==> src/rtl/sync_fifo_flags.sv <==
// Single-clock FIFO with occupancy count, almost-full/almost-empty thresholds,
// sticky overflow/underflow errors, synchronous flush and optional FWFT read mode.
module sync_fifo_flags #(
  parameter int WIDTH     = 8,
  parameter int DEPTH     = 16,
  parameter int AF_THRESH = DEPTH - 2,
  parameter int AE_THRESH = 2,
  parameter int FWFT      = 0
) (
  input  logic                       clk,
  input  logic                       rst_n,
  input  logic                       flush,
  input  logic                       wr_en,
  input  logic [WIDTH-1:0]           wr_data,
  input  logic                       rd_en,
  output logic [WIDTH-1:0]           rd_data,
  output logic                       rd_valid,
  output logic                       full,
  output logic                       empty,
  output logic                       almost_full,
  output logic                       almost_empty,
  output logic [$clog2(DEPTH):0]     count,
  output logic                       overflow,
  output logic                       underflow
);

  localparam int AW = $clog2(DEPTH);
  localparam int PW = AW + 1;

  logic [WIDTH-1:0] mem_r [DEPTH];

  logic [PW-1:0]    wr_ptr_r, rd_ptr_r, count_r;
  logic             full_r, empty_r, af_r, ae_r;
  logic             ovf_r, unf_r, rd_valid_r;
  logic [WIDTH-1:0] rd_data_r;

  logic             wr_acc_s, rd_acc_s;
  logic [PW-1:0]    wr_ptr_nxt_s, rd_ptr_nxt_s, count_nxt_s;
  logic             full_nxt_s, empty_nxt_s, af_nxt_s, ae_nxt_s;
  logic             ovf_nxt_s, unf_nxt_s, rd_valid_nxt_s;
  logic [WIDTH-1:0] rd_data_nxt_s;
  logic [AW-1:0]    head_addr_s;

  // Next pointers, error flags and status flags from pre-edge registered state
  always_comb begin
    wr_acc_s     = wr_en & ~full_r;
    rd_acc_s     = rd_en & ~empty_r;
    wr_ptr_nxt_s = wr_ptr_r;
    rd_ptr_nxt_s = rd_ptr_r;
    ovf_nxt_s    = ovf_r;
    unf_nxt_s    = unf_r;
    if (flush) begin
      wr_ptr_nxt_s = {PW{1'b0}};
      rd_ptr_nxt_s = {PW{1'b0}};
      ovf_nxt_s    = 1'b0;
      unf_nxt_s    = 1'b0;
    end else begin
      wr_ptr_nxt_s = wr_ptr_r + {{AW{1'b0}}, wr_acc_s};
      rd_ptr_nxt_s = rd_ptr_r + {{AW{1'b0}}, rd_acc_s};
      ovf_nxt_s    = ovf_r | (wr_en & full_r);
      unf_nxt_s    = unf_r | (rd_en & empty_r);
    end
    count_nxt_s = wr_ptr_nxt_s - rd_ptr_nxt_s;
    full_nxt_s  = (wr_ptr_nxt_s[AW-1:0] == rd_ptr_nxt_s[AW-1:0]) &&
                  (wr_ptr_nxt_s[AW] != rd_ptr_nxt_s[AW]);
    empty_nxt_s = (wr_ptr_nxt_s == rd_ptr_nxt_s);
    af_nxt_s    = (count_nxt_s >= PW'(AF_THRESH));
    ae_nxt_s    = (count_nxt_s <= PW'(AE_THRESH));
  end

  // Read-side output data and valid for the selected read mode
  always_comb begin
    head_addr_s    = rd_ptr_nxt_s[AW-1:0];
    rd_data_nxt_s  = rd_data_r;
    rd_valid_nxt_s = 1'b0;
    if (flush) begin
      rd_data_nxt_s  = rd_data_r;
      rd_valid_nxt_s = 1'b0;
    end else if (FWFT != 0) begin
      rd_valid_nxt_s = ~empty_nxt_s;
      // The new head may be the word being written this very edge
      if (wr_acc_s && (wr_ptr_r[AW-1:0] == head_addr_s)) begin
        rd_data_nxt_s = wr_data;
      end else begin
        rd_data_nxt_s = mem_r[head_addr_s];
      end
    end else if (rd_acc_s) begin
      rd_data_nxt_s  = mem_r[rd_ptr_r[AW-1:0]];
      rd_valid_nxt_s = 1'b1;
    end else begin
      rd_data_nxt_s  = rd_data_r;
      rd_valid_nxt_s = 1'b0;
    end
  end

  // State and registered output update
  always_ff @(posedge clk or negedge rst_n) begin
    if (!rst_n) begin
      wr_ptr_r   <= {PW{1'b0}};
      rd_ptr_r   <= {PW{1'b0}};
      count_r    <= {PW{1'b0}};
      full_r     <= 1'b0;
      empty_r    <= 1'b1;
      af_r       <= (AF_THRESH == 0) ? 1'b1 : 1'b0;
      ae_r       <= 1'b1;
      ovf_r      <= 1'b0;
      unf_r      <= 1'b0;
      rd_valid_r <= 1'b0;
      rd_data_r  <= {WIDTH{1'b0}};
    end else begin
      wr_ptr_r   <= wr_ptr_nxt_s;
      rd_ptr_r   <= rd_ptr_nxt_s;
      count_r    <= count_nxt_s;
      full_r     <= full_nxt_s;
      empty_r    <= empty_nxt_s;
      af_r       <= af_nxt_s;
      ae_r       <= ae_nxt_s;
      ovf_r      <= ovf_nxt_s;
      unf_r      <= unf_nxt_s;
      rd_valid_r <= rd_valid_nxt_s;
      rd_data_r  <= rd_data_nxt_s;
    end
  end

  // Storage array; contents deliberately not reset
  always_ff @(posedge clk) begin
    if (wr_acc_s && !flush) begin
      mem_r[wr_ptr_r[AW-1:0]] <= wr_data;
    end
  end

  assign rd_data      = rd_data_r;
  assign rd_valid     = rd_valid_r;
  assign full         = full_r;
  assign empty        = empty_r;
  assign almost_full  = af_r;
  assign almost_empty = ae_r;
  assign count        = count_r;
  assign overflow     = ovf_r;
  assign underflow    = unf_r;

endmodule
==> config.mk <==
export PLATFORM = ihp-sg13g2
export DESIGN_NAME = sync_fifo_flags
export DESIGN_NICKNAME = d
export VERILOG_FILES = /design/src/rtl/sync_fifo_flags.sv
export SDC_FILE = /design/constraint.sdc
export NUM_CORES = 1
export LEC_CHECK = 0
export BUFFER_PORTS_ARGS = -buffer_cell sg13g2_buf_1
export CELL_PAD_IN_SITES_DETAIL_PLACEMENT = 2
export CELL_PAD_IN_SITES_GLOBAL_PLACEMENT = 2
export CORE_MARGIN = 20
export CORE_UTILIZATION = 47
export CTS_BUF_LIST = sg13g2_buf_8
export DETAILED_ROUTE_END_ITERATION = 12
export PLACE_DENSITY_LB_ADDON = 0.1
export SYNTH_ARGS = -nofsm -noshare
export SYNTH_HDL_FRONTEND = slang
export SYNTH_SLANG_ARGS = --single-unit
==> constraint.sdc <==
create_clock -name clk -period 1.9 [get_ports clk]
set_clock_uncertainty 0.15 [all_clocks]
set_input_delay 0.38 -clock clk [delete_from_list [all_inputs] [get_ports clk]]
set_output_delay 0.38 -clock clk [all_outputs]
set_load 0.005 [all_outputs]
==> metrics, run 1 <==
status finished with violations; violated checks fanout limit; Vias/cell 6.11; wire length per cell 34.3 µm; vias 4604; Compound-Gate Fraction of Synth Area 1.23%; die area 43600 µm²; drt first pass iters 4; GR Util All Layers 8.03%; actual slew at the worst max-slew pin 411 ps; dpl hpwl 18.6 mm; Yosys reg bits 158; mapped cell area 13400 µm²; slowest stage delay, CP 260 ps; Yosys cell types 29; initial antenna violation count 0; post-synth top area cell dfrbpq_1; first-pass GRT wire length 39.8 mm; Cell Rows 43; CTS Hold Buffers Added 0; Metal4 WL 140 µm; Most Frequent Cell on Critical Path o21ai_1; Filler Cell Count 1488; I/O pins 33; Gates resized, CTS repair 0; CTS H-Tree Depth 5; Synth top area share 57.7%; Simple-Gate Fraction of Synth Area 5.32%; Metal2 wire length 14.4 mm; Antenna Nets Post-Route 0; root buffer cell buf_8; Mean Syn Cell Area 25.9 µm²; clock tree buffer depth 3; synthesis-to-layout area growth 19.1%; pins over their fanout limit 1; top cells by count, synth 158 x dfrbpq_1, 143 x mux2_1, 46 x buf_1, 40 x mux4_1, 26 x nor2_1; total CTS buffers 49; fraction of layout cells with a size suffix above 1 9.81%; Finished Layout Cells 754; Pwr Density 550 nW/µm²; Clock Sinks 158; total congestion overflow 0; Nets 767; Die H 209 µm; largest net degree at the start of global routing 17; # Post-CTS Setup Buffers 0; most numerous cell in the Yosys netlist dfrbpq_1; XOR/XNOR share of the synthesized area 1.30%; gpl congestion 0.501; Iter 0 DRT Violations 129; worst path required time 1930 ps; worst endpoint data arrival time 1750 ps; RSZ-0062 raised after global routing no; Max Cap Viol 0; CTS tree done; Synth area leaders dfrbpq_1 58%, mux2_1 19%, mux4_1 11%; largest family of logic cells by synthesized area multiplexers; Starting Density 49.0%; total wire length 25.8 mm; Metal3 routed WL 11.3 mm; clock period minus worst slack 1720 ps; insertion delay to the later sink of the worst-skew pair 310 ps; Ys Warns 1; placed cell count 701; reg2reg start wr_ptr_r[0]$_DFF_PN0_; multi-input logic area 5170 µm²; crit path from wr_ptr_r[0]$_DFF_PN0_; Hold Path Class flop to flop; vias in the first global route 5373; sequential fraction of the synthesis area 57.7%; crit share post-route 90.5%; Synth Flop Type dfrbpq_1; fmax 582 MHz; Clock transition at path regs 30 ps; diode count 0; Slew HR 83.6%; Final Hold Vio Count 0; PortBufs 32; total power 8780 µW; Core Box Area 27400 µm²; HP Start overflow$_DFF_PN0_; sequential cell area 7740 µm²; Crit Path Class flop to flop; die width 209 µm; crit-path max FO 6; tap cells 0; final slew viol count 0; Setup violations, final 0; worst IR drop on VDD 13.4 mV; Leak 0.794 µW; fin util 58.3%; post-synthesis mux area share 30.7%; endpoint type of the worst setup path flop; DRC viols 0; Critical Path Start Type flop; Slowest cell on crit path dfrbpq_1; Gate Count Post-Synth 518; crit-path cells nand3b_1 -> buf_4 -> mux2_1 -> a221oi_1 -> buf_1 -> o21ai_1 -> o21ai_1 -> a21oi_2 -> xnor2_1
-- power by group --
part	switching [µW]	internal [µW]	total, µW
clock network	1010	1890	2900
registers	119	4970	5090
logic	328	456	784
-- sequential cells by signal, summed over array words and instances, names as in the netlist, 5 cells and up --
signal / flops
mem_r: 128
wr_ptr_r: 5
count: 5
rd_data: 8
rd_ptr_r: 5
-- cells by family (layout without fill, tap and decap cells) --
kind of cell | count (synthesis) | after routing
other | 1 | 128
buffers and inverters | 65 | 174
AND/OR/NAND/NOR | 82 | 82
multiplexers | 183 | 183
AO/OA/AOI/OAI | 17 | 17
XOR/XNOR | 12 | 12
flip-flops | 158 | 158
-- per-stage QoR --
step	hold WS [ps]	worst slack (ps)	TNS [ps]	area [µm²]
after global routing	106	43.8	0	16000
after CTS	115	120	0	15900
final	133	181	0	16000
after detailed placement	135	-48.4	-168	14800
after floorplan	119	237	0	14300
after global placement	120	41.9	0	14800
-- routing by layer --
layer	vias up	GRT usage (%)	share of wire [%]
Metal1	2373	-	-
Metal3	20	12.7	44
Metal2	2211	20.3	56
Metal4	0	0	0.54
Metal5	-	0	0
-- path summary, 6_finish.rpt --
check | endpoint | slack (ps) | cells after the start
worst max-delay path | count[4]$_DFF_PN0_ | 180 | 9
worst min-delay path | overflow$_DFF_PN0_ | 130 | 2
worst max register to register | count[4]$_DFF_PN0_ | 180 | 9
worst min register to register | overflow$_DFF_PN0_ | 130 | 2
max in group asynchronous | almost_full$_DFF_PN0_ | 1030 | 3
min in group asynchronous | almost_empty$_DFF_PN1_ | 190 | 1
-- cells in the final DEF, fill, tap and decap left out, types with 9 or more instances in the layout --
master    netlist  final
dfrbpq_1      158    158
mux2_1        143    143
tiehi           1    128
buf_1          46     87
buf_8           1     50
mux4_1         40     40
nor2_1         26     26
buf_2           3     17
inv_1          12     14
o21ai_1         9      9
-- layout make-up --
type | instances | share of cell area [%]
tie cells | 128 | 5.82
clock buffers | 49 | 7.24
multi-input cells | 294 | 32.4
flip-flops and latches | 158 | 48.5
clock inverters | 2 | 0.0682
repair buffers | 111 | 5.61
inverters | 12 | 0.409
-- critical path, delay by kind of cell, from the launching register on --
| family | cells | cell delay, ps |
|---|---|---|
| xor gates and xnor gates | 1 | 120 |
| AOI/OAI and AO/OA | 4 | 550 |
| DFF | 1 | 260 |
| buffers and inverters | 2 | 250 |
| muxes | 1 | 140 |
| and+or+nand+nor | 1 | 130 |
(Power assumes the default switching activity.)
==> inputs of run 2 (changes only) <==
--- a/config.mk
+++ b/config.mk
@@ -9,8 +9,8 @@
 export CELL_PAD_IN_SITES_DETAIL_PLACEMENT = 2
 export CELL_PAD_IN_SITES_GLOBAL_PLACEMENT = 2
 export CORE_MARGIN = 20
-export CORE_UTILIZATION = 47
-export CTS_BUF_LIST = sg13g2_buf_8
+export CORE_UTILIZATION = 46
+export CTS_BUF_LIST = sg13g2_buf_16
 export DETAILED_ROUTE_END_ITERATION = 12
 export PLACE_DENSITY_LB_ADDON = 0.1
 export SYNTH_ARGS = -nofsm -noshare
==> metrics, run 2 (same netlist as run 1, synthesis figures left out) <==
violated checks fanout limit (unchanged); Clock Sinks 158 (unchanged); Slew HR 83.4% (was 83.6%); diode count 0 (unchanged); Max Cap Viol 0 (unchanged); fraction of layout cells with a size suffix above 1 9.84% (was 9.81%); root buffer cell buf_16 (was buf_8); crit-path cells buf_2 -> nand3_1 -> mux2_1 -> nor2_1 -> nor3_1 -> o21ai_1 -> nand2b_1 -> nand4_1 (was nand3b_1 -> buf_4 -> mux2_1 -> a221oi_1 -> buf_1 -> o21ai_1 -> o21ai_1 -> a21oi_2 -> xnor2_1); reg2reg path depth 8 (was 9); Setup violations, final 0 (unchanged); tap cells 0 (unchanged); Critical Path Start Type flop (unchanged); placed inst area 14800 µm² (about the same); total CTS buffers 49 (unchanged); Pwr Density 646 nW/µm² (was 550 nW/µm²); fmax 570 MHz (was 582 MHz); commonest non-fill, non-tap cell in the layout dfrbpq_1 (unchanged); final slew viol count 0 (unchanged); Worst Setup EP almost_empty$_DFF_PN1_ (was count[4]$_DFF_PN0_); Nets 765 (was 767); clock tree buffer depth 3 (unchanged); Slowest cell on crit path dfrbpq_1 (unchanged); initial antenna violation count 0 (unchanged); cell area after layout 17000 µm² (was 16000 µm²); Starting Density 47.3% (was 49.0%); synthesis-to-layout area growth 26.8% (was 19.1%); GR Util All Layers 8.45% (was 8.03%); status finished with violations (unchanged); vias 4693 (was 4604); gpl congestion 0.480 (was 0.501); PortBufs 32 (unchanged); R2R setup slack 150 ps (was 180 ps); Largest register FFs 128 (unchanged); Crit Path Class flop to flop (unchanged); Clock transition at path regs 20 ps (was 30 ps); total congestion overflow 0 (unchanged); Die H 211 µm (was 209 µm); die width 211 µm (was 209 µm); Hold Path Class flop to flop (unchanged); Worst R2R End almost_empty$_DFF_PN1_ (was count[4]$_DFF_PN0_); reg2reg start rd_ptr_r[0]$_DFF_PN0_ (was wr_ptr_r[0]$_DFF_PN0_); crit-path max FO 6 (unchanged); Antenna Nets Post-Route 0 (unchanged); first-pass GRT wire length 42.0 mm (was 39.8 mm); vias in the first global route 5296 (was 5373); fin util 60.0% (was 58.3%); Iter 0 DRT Violations 196 (was 129); worst path required time 1910 ps (was 1930 ps); RSZ-0062 raised after global routing no (unchanged); worst IR drop on VDD 8.09 mV (was 13.4 mV); insertion delay to the later sink of the worst-skew pair 290 ps (was 310 ps); Core Box Area 28300 µm² (was 27400 µm²); CTS tree done (unchanged); largest net degree at the start of global routing 17 (unchanged); crit path from rd_ptr_r[0]$_DFF_PN0_ (was wr_ptr_r[0]$_DFF_PN0_); I/O pins 33 (unchanged); total power 11000 µW (was 8780 µW); DRC viols 0 (unchanged); commonest cells after routing, fill and taps aside 158 x dfrbpq_1, 143 x mux2_1, 128 x tiehi, 85 x buf_1, 49 x buf_16 (was 158 x dfrbpq_1, 143 x mux2_1, 128 x tiehi, 87 x buf_1, 50 x buf_8); slowest stage delay, CP 240 ps (was 260 ps); die area 44400 µm² (was 43600 µm²); endpoint type of the worst setup path flop (unchanged); Final WS setup 146 ps (was 181 ps); actual slew at the worst max-slew pin 416 ps (was 411 ps); Cell Rows 44 (was 43); drt first pass iters 4 (unchanged); Filler Cell Count 1488 (unchanged); worst endpoint data arrival time 1760 ps (was 1750 ps); Final Hold Vio Count 0 (unchanged); clock period minus worst slack 1750 ps (was 1720 ps); Vias/cell 6.24 (was 6.11); pins over their fanout limit 1 (unchanged); CTS H-Tree Depth 5 (unchanged); crit share post-route 92.3% (was 90.5%); Final Hold Slack 141 ps (was 133 ps); Leak 0.823 µW (was 0.794 µW); Setup Slack @ Placement -33.7 ps (was -48.4 ps); wire length per cell 36.8 µm (was 34.3 µm); total wire length 27.7 mm (was 25.8 mm); dpl hpwl 18.9 mm (was 18.6 mm)
[run 2: final cells by class]
type                    count  area [µm²]  share of cell area [%]
clock inverters             2        10.9                  0.0640
clock buffers              49        2220                    13.1
inverters                  12        65.3                   0.384
repair buffers            109         871                    5.12
flip-flops and latches    158        7740                    45.5
multi-input cells         294        5170                    30.4
tie cells                 128         929                    5.46
[run 2: routing by layer]
layer | part of all wire [%] | wire, µm | track usage, %
Metal2 | 56 | 15600 | 22.1
Metal3 | 42 | 11600 | 12.7
Metal4 | 1.8 | 495 | 0
Metal5 | 0 | 0 | 0
[run 2: per-stage QoR]
stage                     setup TNS, ps  std cells
after CTS                             0        751
after global placement                0        700
after floorplan                       0        645
final                                 0        752
after detailed placement          -40.3        700
after global routing                  0        752
[run 2: critical path: cells and delay by family (launching register included)]
family / cells / cell delay [ps]
AO/OA/AOI/OAI: 1 / 240
multiplexers: 1 / 200
flip-flops: 1 / 240
buffers and inverters: 1 / 200
AND/OR/NAND/NOR: 5 / 600
[run 2: timing repair]
item	CTS	global route
endpoints found under the setup margin	0	5
gates resized for setup	0	1
setup buffers	0	1
hold buffers	0	0
[run 2: power breakdown]
part | internal [µW] | switching, µW
sequential | 4980 | 125
combinational | 457 | 335
clock | 3730 | 1350
total | 9170 | 1810
[run 2: worst min path at each step]
stage | cells past startpoint | startpoint | to | slack, ps
detailed placement | 2 | overflow$_DFF_PN0_ | overflow$_DFF_PN0_ | 130
finish | 2 | overflow$_DFF_PN0_ | overflow$_DFF_PN0_ | 140
CTS | 2 | overflow$_DFF_PN0_ | overflow$_DFF_PN0_ | 140
global route | 2 | overflow$_DFF_PN0_ | overflow$_DFF_PN0_ | 170
global placement | 2 | overflow$_DFF_PN0_ | overflow$_DFF_PN0_ | 130
floorplan | 2 | overflow$_DFF_PN0_ | overflow$_DFF_PN0_ | 120
==> inputs of run 3 (changes only) <==
--- a/config.mk
+++ b/config.mk
@@ -13,6 +13,7 @@
 export CTS_BUF_LIST = sg13g2_buf_16
 export DETAILED_ROUTE_END_ITERATION = 12
 export PLACE_DENSITY_LB_ADDON = 0.1
+export RECOVER_POWER = 25
 export SYNTH_ARGS = -nofsm -noshare
 export SYNTH_HDL_FRONTEND = slang
 export SYNTH_SLANG_ARGS = --single-unit
==> metrics, run 3 (same netlist as run 1, synthesis figures left out) <==
status finished with violations (unchanged); violated checks fanout limit (unchanged); Starting Density 47.3% (unchanged); Leak 0.823 µW (about the same); Die H 211 µm (unchanged); vias 4684 (was 4693); root buffer cell buf_16 (unchanged); Vias/cell 6.23 (was 6.24); Setup violations, final 0 (unchanged); Max Cap Viol 0 (unchanged); CTS tree done (unchanged); actual slew at the worst max-slew pin 410 ps (was 416 ps); clock period minus worst slack 1760 ps (was 1750 ps); tap cells 0 (unchanged); CTS Hold Buffers Added 0 (unchanged); commonest non-fill, non-tap cell in the layout dfrbpq_1 (unchanged); RSZ-0062 raised after global routing no (unchanged); commonest cells after routing, fill and taps aside 158 x dfrbpq_1, 143 x mux2_1, 128 x tiehi, 87 x buf_1, 49 x buf_16 (was 158 x dfrbpq_1, 143 x mux2_1, 128 x tiehi, 85 x buf_1, 49 x buf_16); Crit Path Class flop to flop (unchanged); clock tree buffer depth 3 (unchanged); total CTS buffers 49 (unchanged); worst path required time 1910 ps (about the same); insertion delay to the later sink of the worst-skew pair 290 ps (about the same); largest net degree at the start of global routing 17 (unchanged); Antenna Nets Post-Route 0 (unchanged); Clock Sinks 158 (unchanged); total wire length 27.7 mm (about the same); CTS H-Tree Depth 5 (unchanged); Filler Cell Count 1490 (was 1488); placed cell count 700 (unchanged); gpl congestion 0.480 (unchanged); diode count 0 (unchanged); pins over their fanout limit 1 (unchanged); fmax 569 MHz (was 570 MHz); crit share post-route 92.4% (was 92.3%); first-pass GRT wire length 42.0 mm (unchanged); Largest register FFs 128 (unchanged); fraction of layout cells with a size suffix above 1 9.57% (was 9.84%); worst endpoint data arrival time 1760 ps (about the same); vias in the first global route 5296 (unchanged); setup_tns 0 ps (unchanged); synthesis-to-layout area growth 26.8% (about the same); Finished Layout Cells 752 (unchanged); Slew HR 83.7% (was 83.4%); die width 211 µm (unchanged); I/O pins 33 (unchanged); PortBufs 32 (unchanged); initial antenna violation count 0 (unchanged); final slew viol count 0 (unchanged); Pwr Density 646 nW/µm² (about the same); DRC viols 0 (unchanged); Hold Path Class flop to flop (unchanged); wire length per cell 36.8 µm (about the same); worst IR drop on VDD 8.09 mV (unchanged); Final Hold Vio Count 0 (unchanged); Critical Path Start Type flop (unchanged); total congestion overflow 0 (unchanged); Clock transition at path regs 20 ps (about the same); Iter 0 DRT Violations 200 (was 196); GR Util All Layers 8.45% (unchanged); dpl hpwl 18.9 mm (unchanged); Nets 765 (unchanged); Core Box Area 28300 µm² (unchanged); crit-path max FO 8 (was 6); Cell Rows 44 (unchanged); die area 44400 µm² (unchanged); drt first pass iters 4 (unchanged); endpoint type of the worst setup path flop (unchanged)
## run 3: metrics by stage
stage / area [µm²] / total power (µW) / setup slack [ps] / util, % / hold WS [ps]
6_report: 17000 / 11000 / 144 / 60.0 / 138
5_1_grt: 17000 / 11300 / 1.15 / 60.0 / 168
4_1_cts: 17000 / 11000 / 82.2 / 60.0 / 141
3_3_place_gp: 14800 / 5880 / 70.2 / 52.1 / 126
3_5_place_dp: 14800 / 5920 / -33.7 / 52.1 / 135
2_1_floorplan: 14300 / 5660 / 237 / - / 119
## run 3: worst paths after layout
| check | cells past startpoint | slack [ps] | start | endpoint |
|---|---|---|---|---|
| setup / recovery | 8 | 140 | wr_ptr_r[1]$_DFF_PN0_ | almost_full$_DFF_PN0_ |
| hold / removal | 2 | 140 | overflow$_DFF_PN0_ | overflow$_DFF_PN0_ |
| setup reg to reg | 8 | 140 | wr_ptr_r[1]$_DFF_PN0_ | almost_full$_DFF_PN0_ |
| hold reg to reg | 2 | 140 | overflow$_DFF_PN0_ | overflow$_DFF_PN0_ |
| max in group asynchronous | 2 | 1010 | rst_n | rd_data[1]$_DFFE_PN0P_ |
| min in group asynchronous | 1 | 290 | rst_n | count[1]$_DFF_PN0_ |
## run 3: where the power goes
group          switching (µW)  internal, µW
Combinational             336           456
Sequential                124          4980
Clock                    1360          3730
Total                    1820          9170
## run 3: routing by layer
metal / track usage, % / routed length, µm
Metal2: 22.1 / 15800
Metal3: 12.7 / 11600
Metal4: 0 / 373
Metal5: 0 / 0
## run 3: layout make-up
class / instances / area [µm²] / area share (%)
flip-flops and latches: 158 / 7740 / 45.5
multi-input cells: 294 / 5170 / 30.4
clock buffers: 49 / 2220 / 13.1
tie cells: 128 / 929 / 5.46
repair buffers: 109 / 867 / 5.10
inverters: 12 / 65.3 / 0.384
clock inverters: 2 / 10.9 / 0.0640
## run 3: timing repair
action,4_1_cts,5_1_grt
endpoints found under the setup margin,0,5
resized for setup,0,1
setup buffers,0,1
## run 3: worst max-delay path, stage by stage, from the launching register on
cell and delay, ps:
dfrbpq_1 270, inv_1 160, nor4_1 260, xnor2_1 180, xnor2_1 140, buf_1 130, nor2_1 150, nand3b_1 130
o21ai_1 60
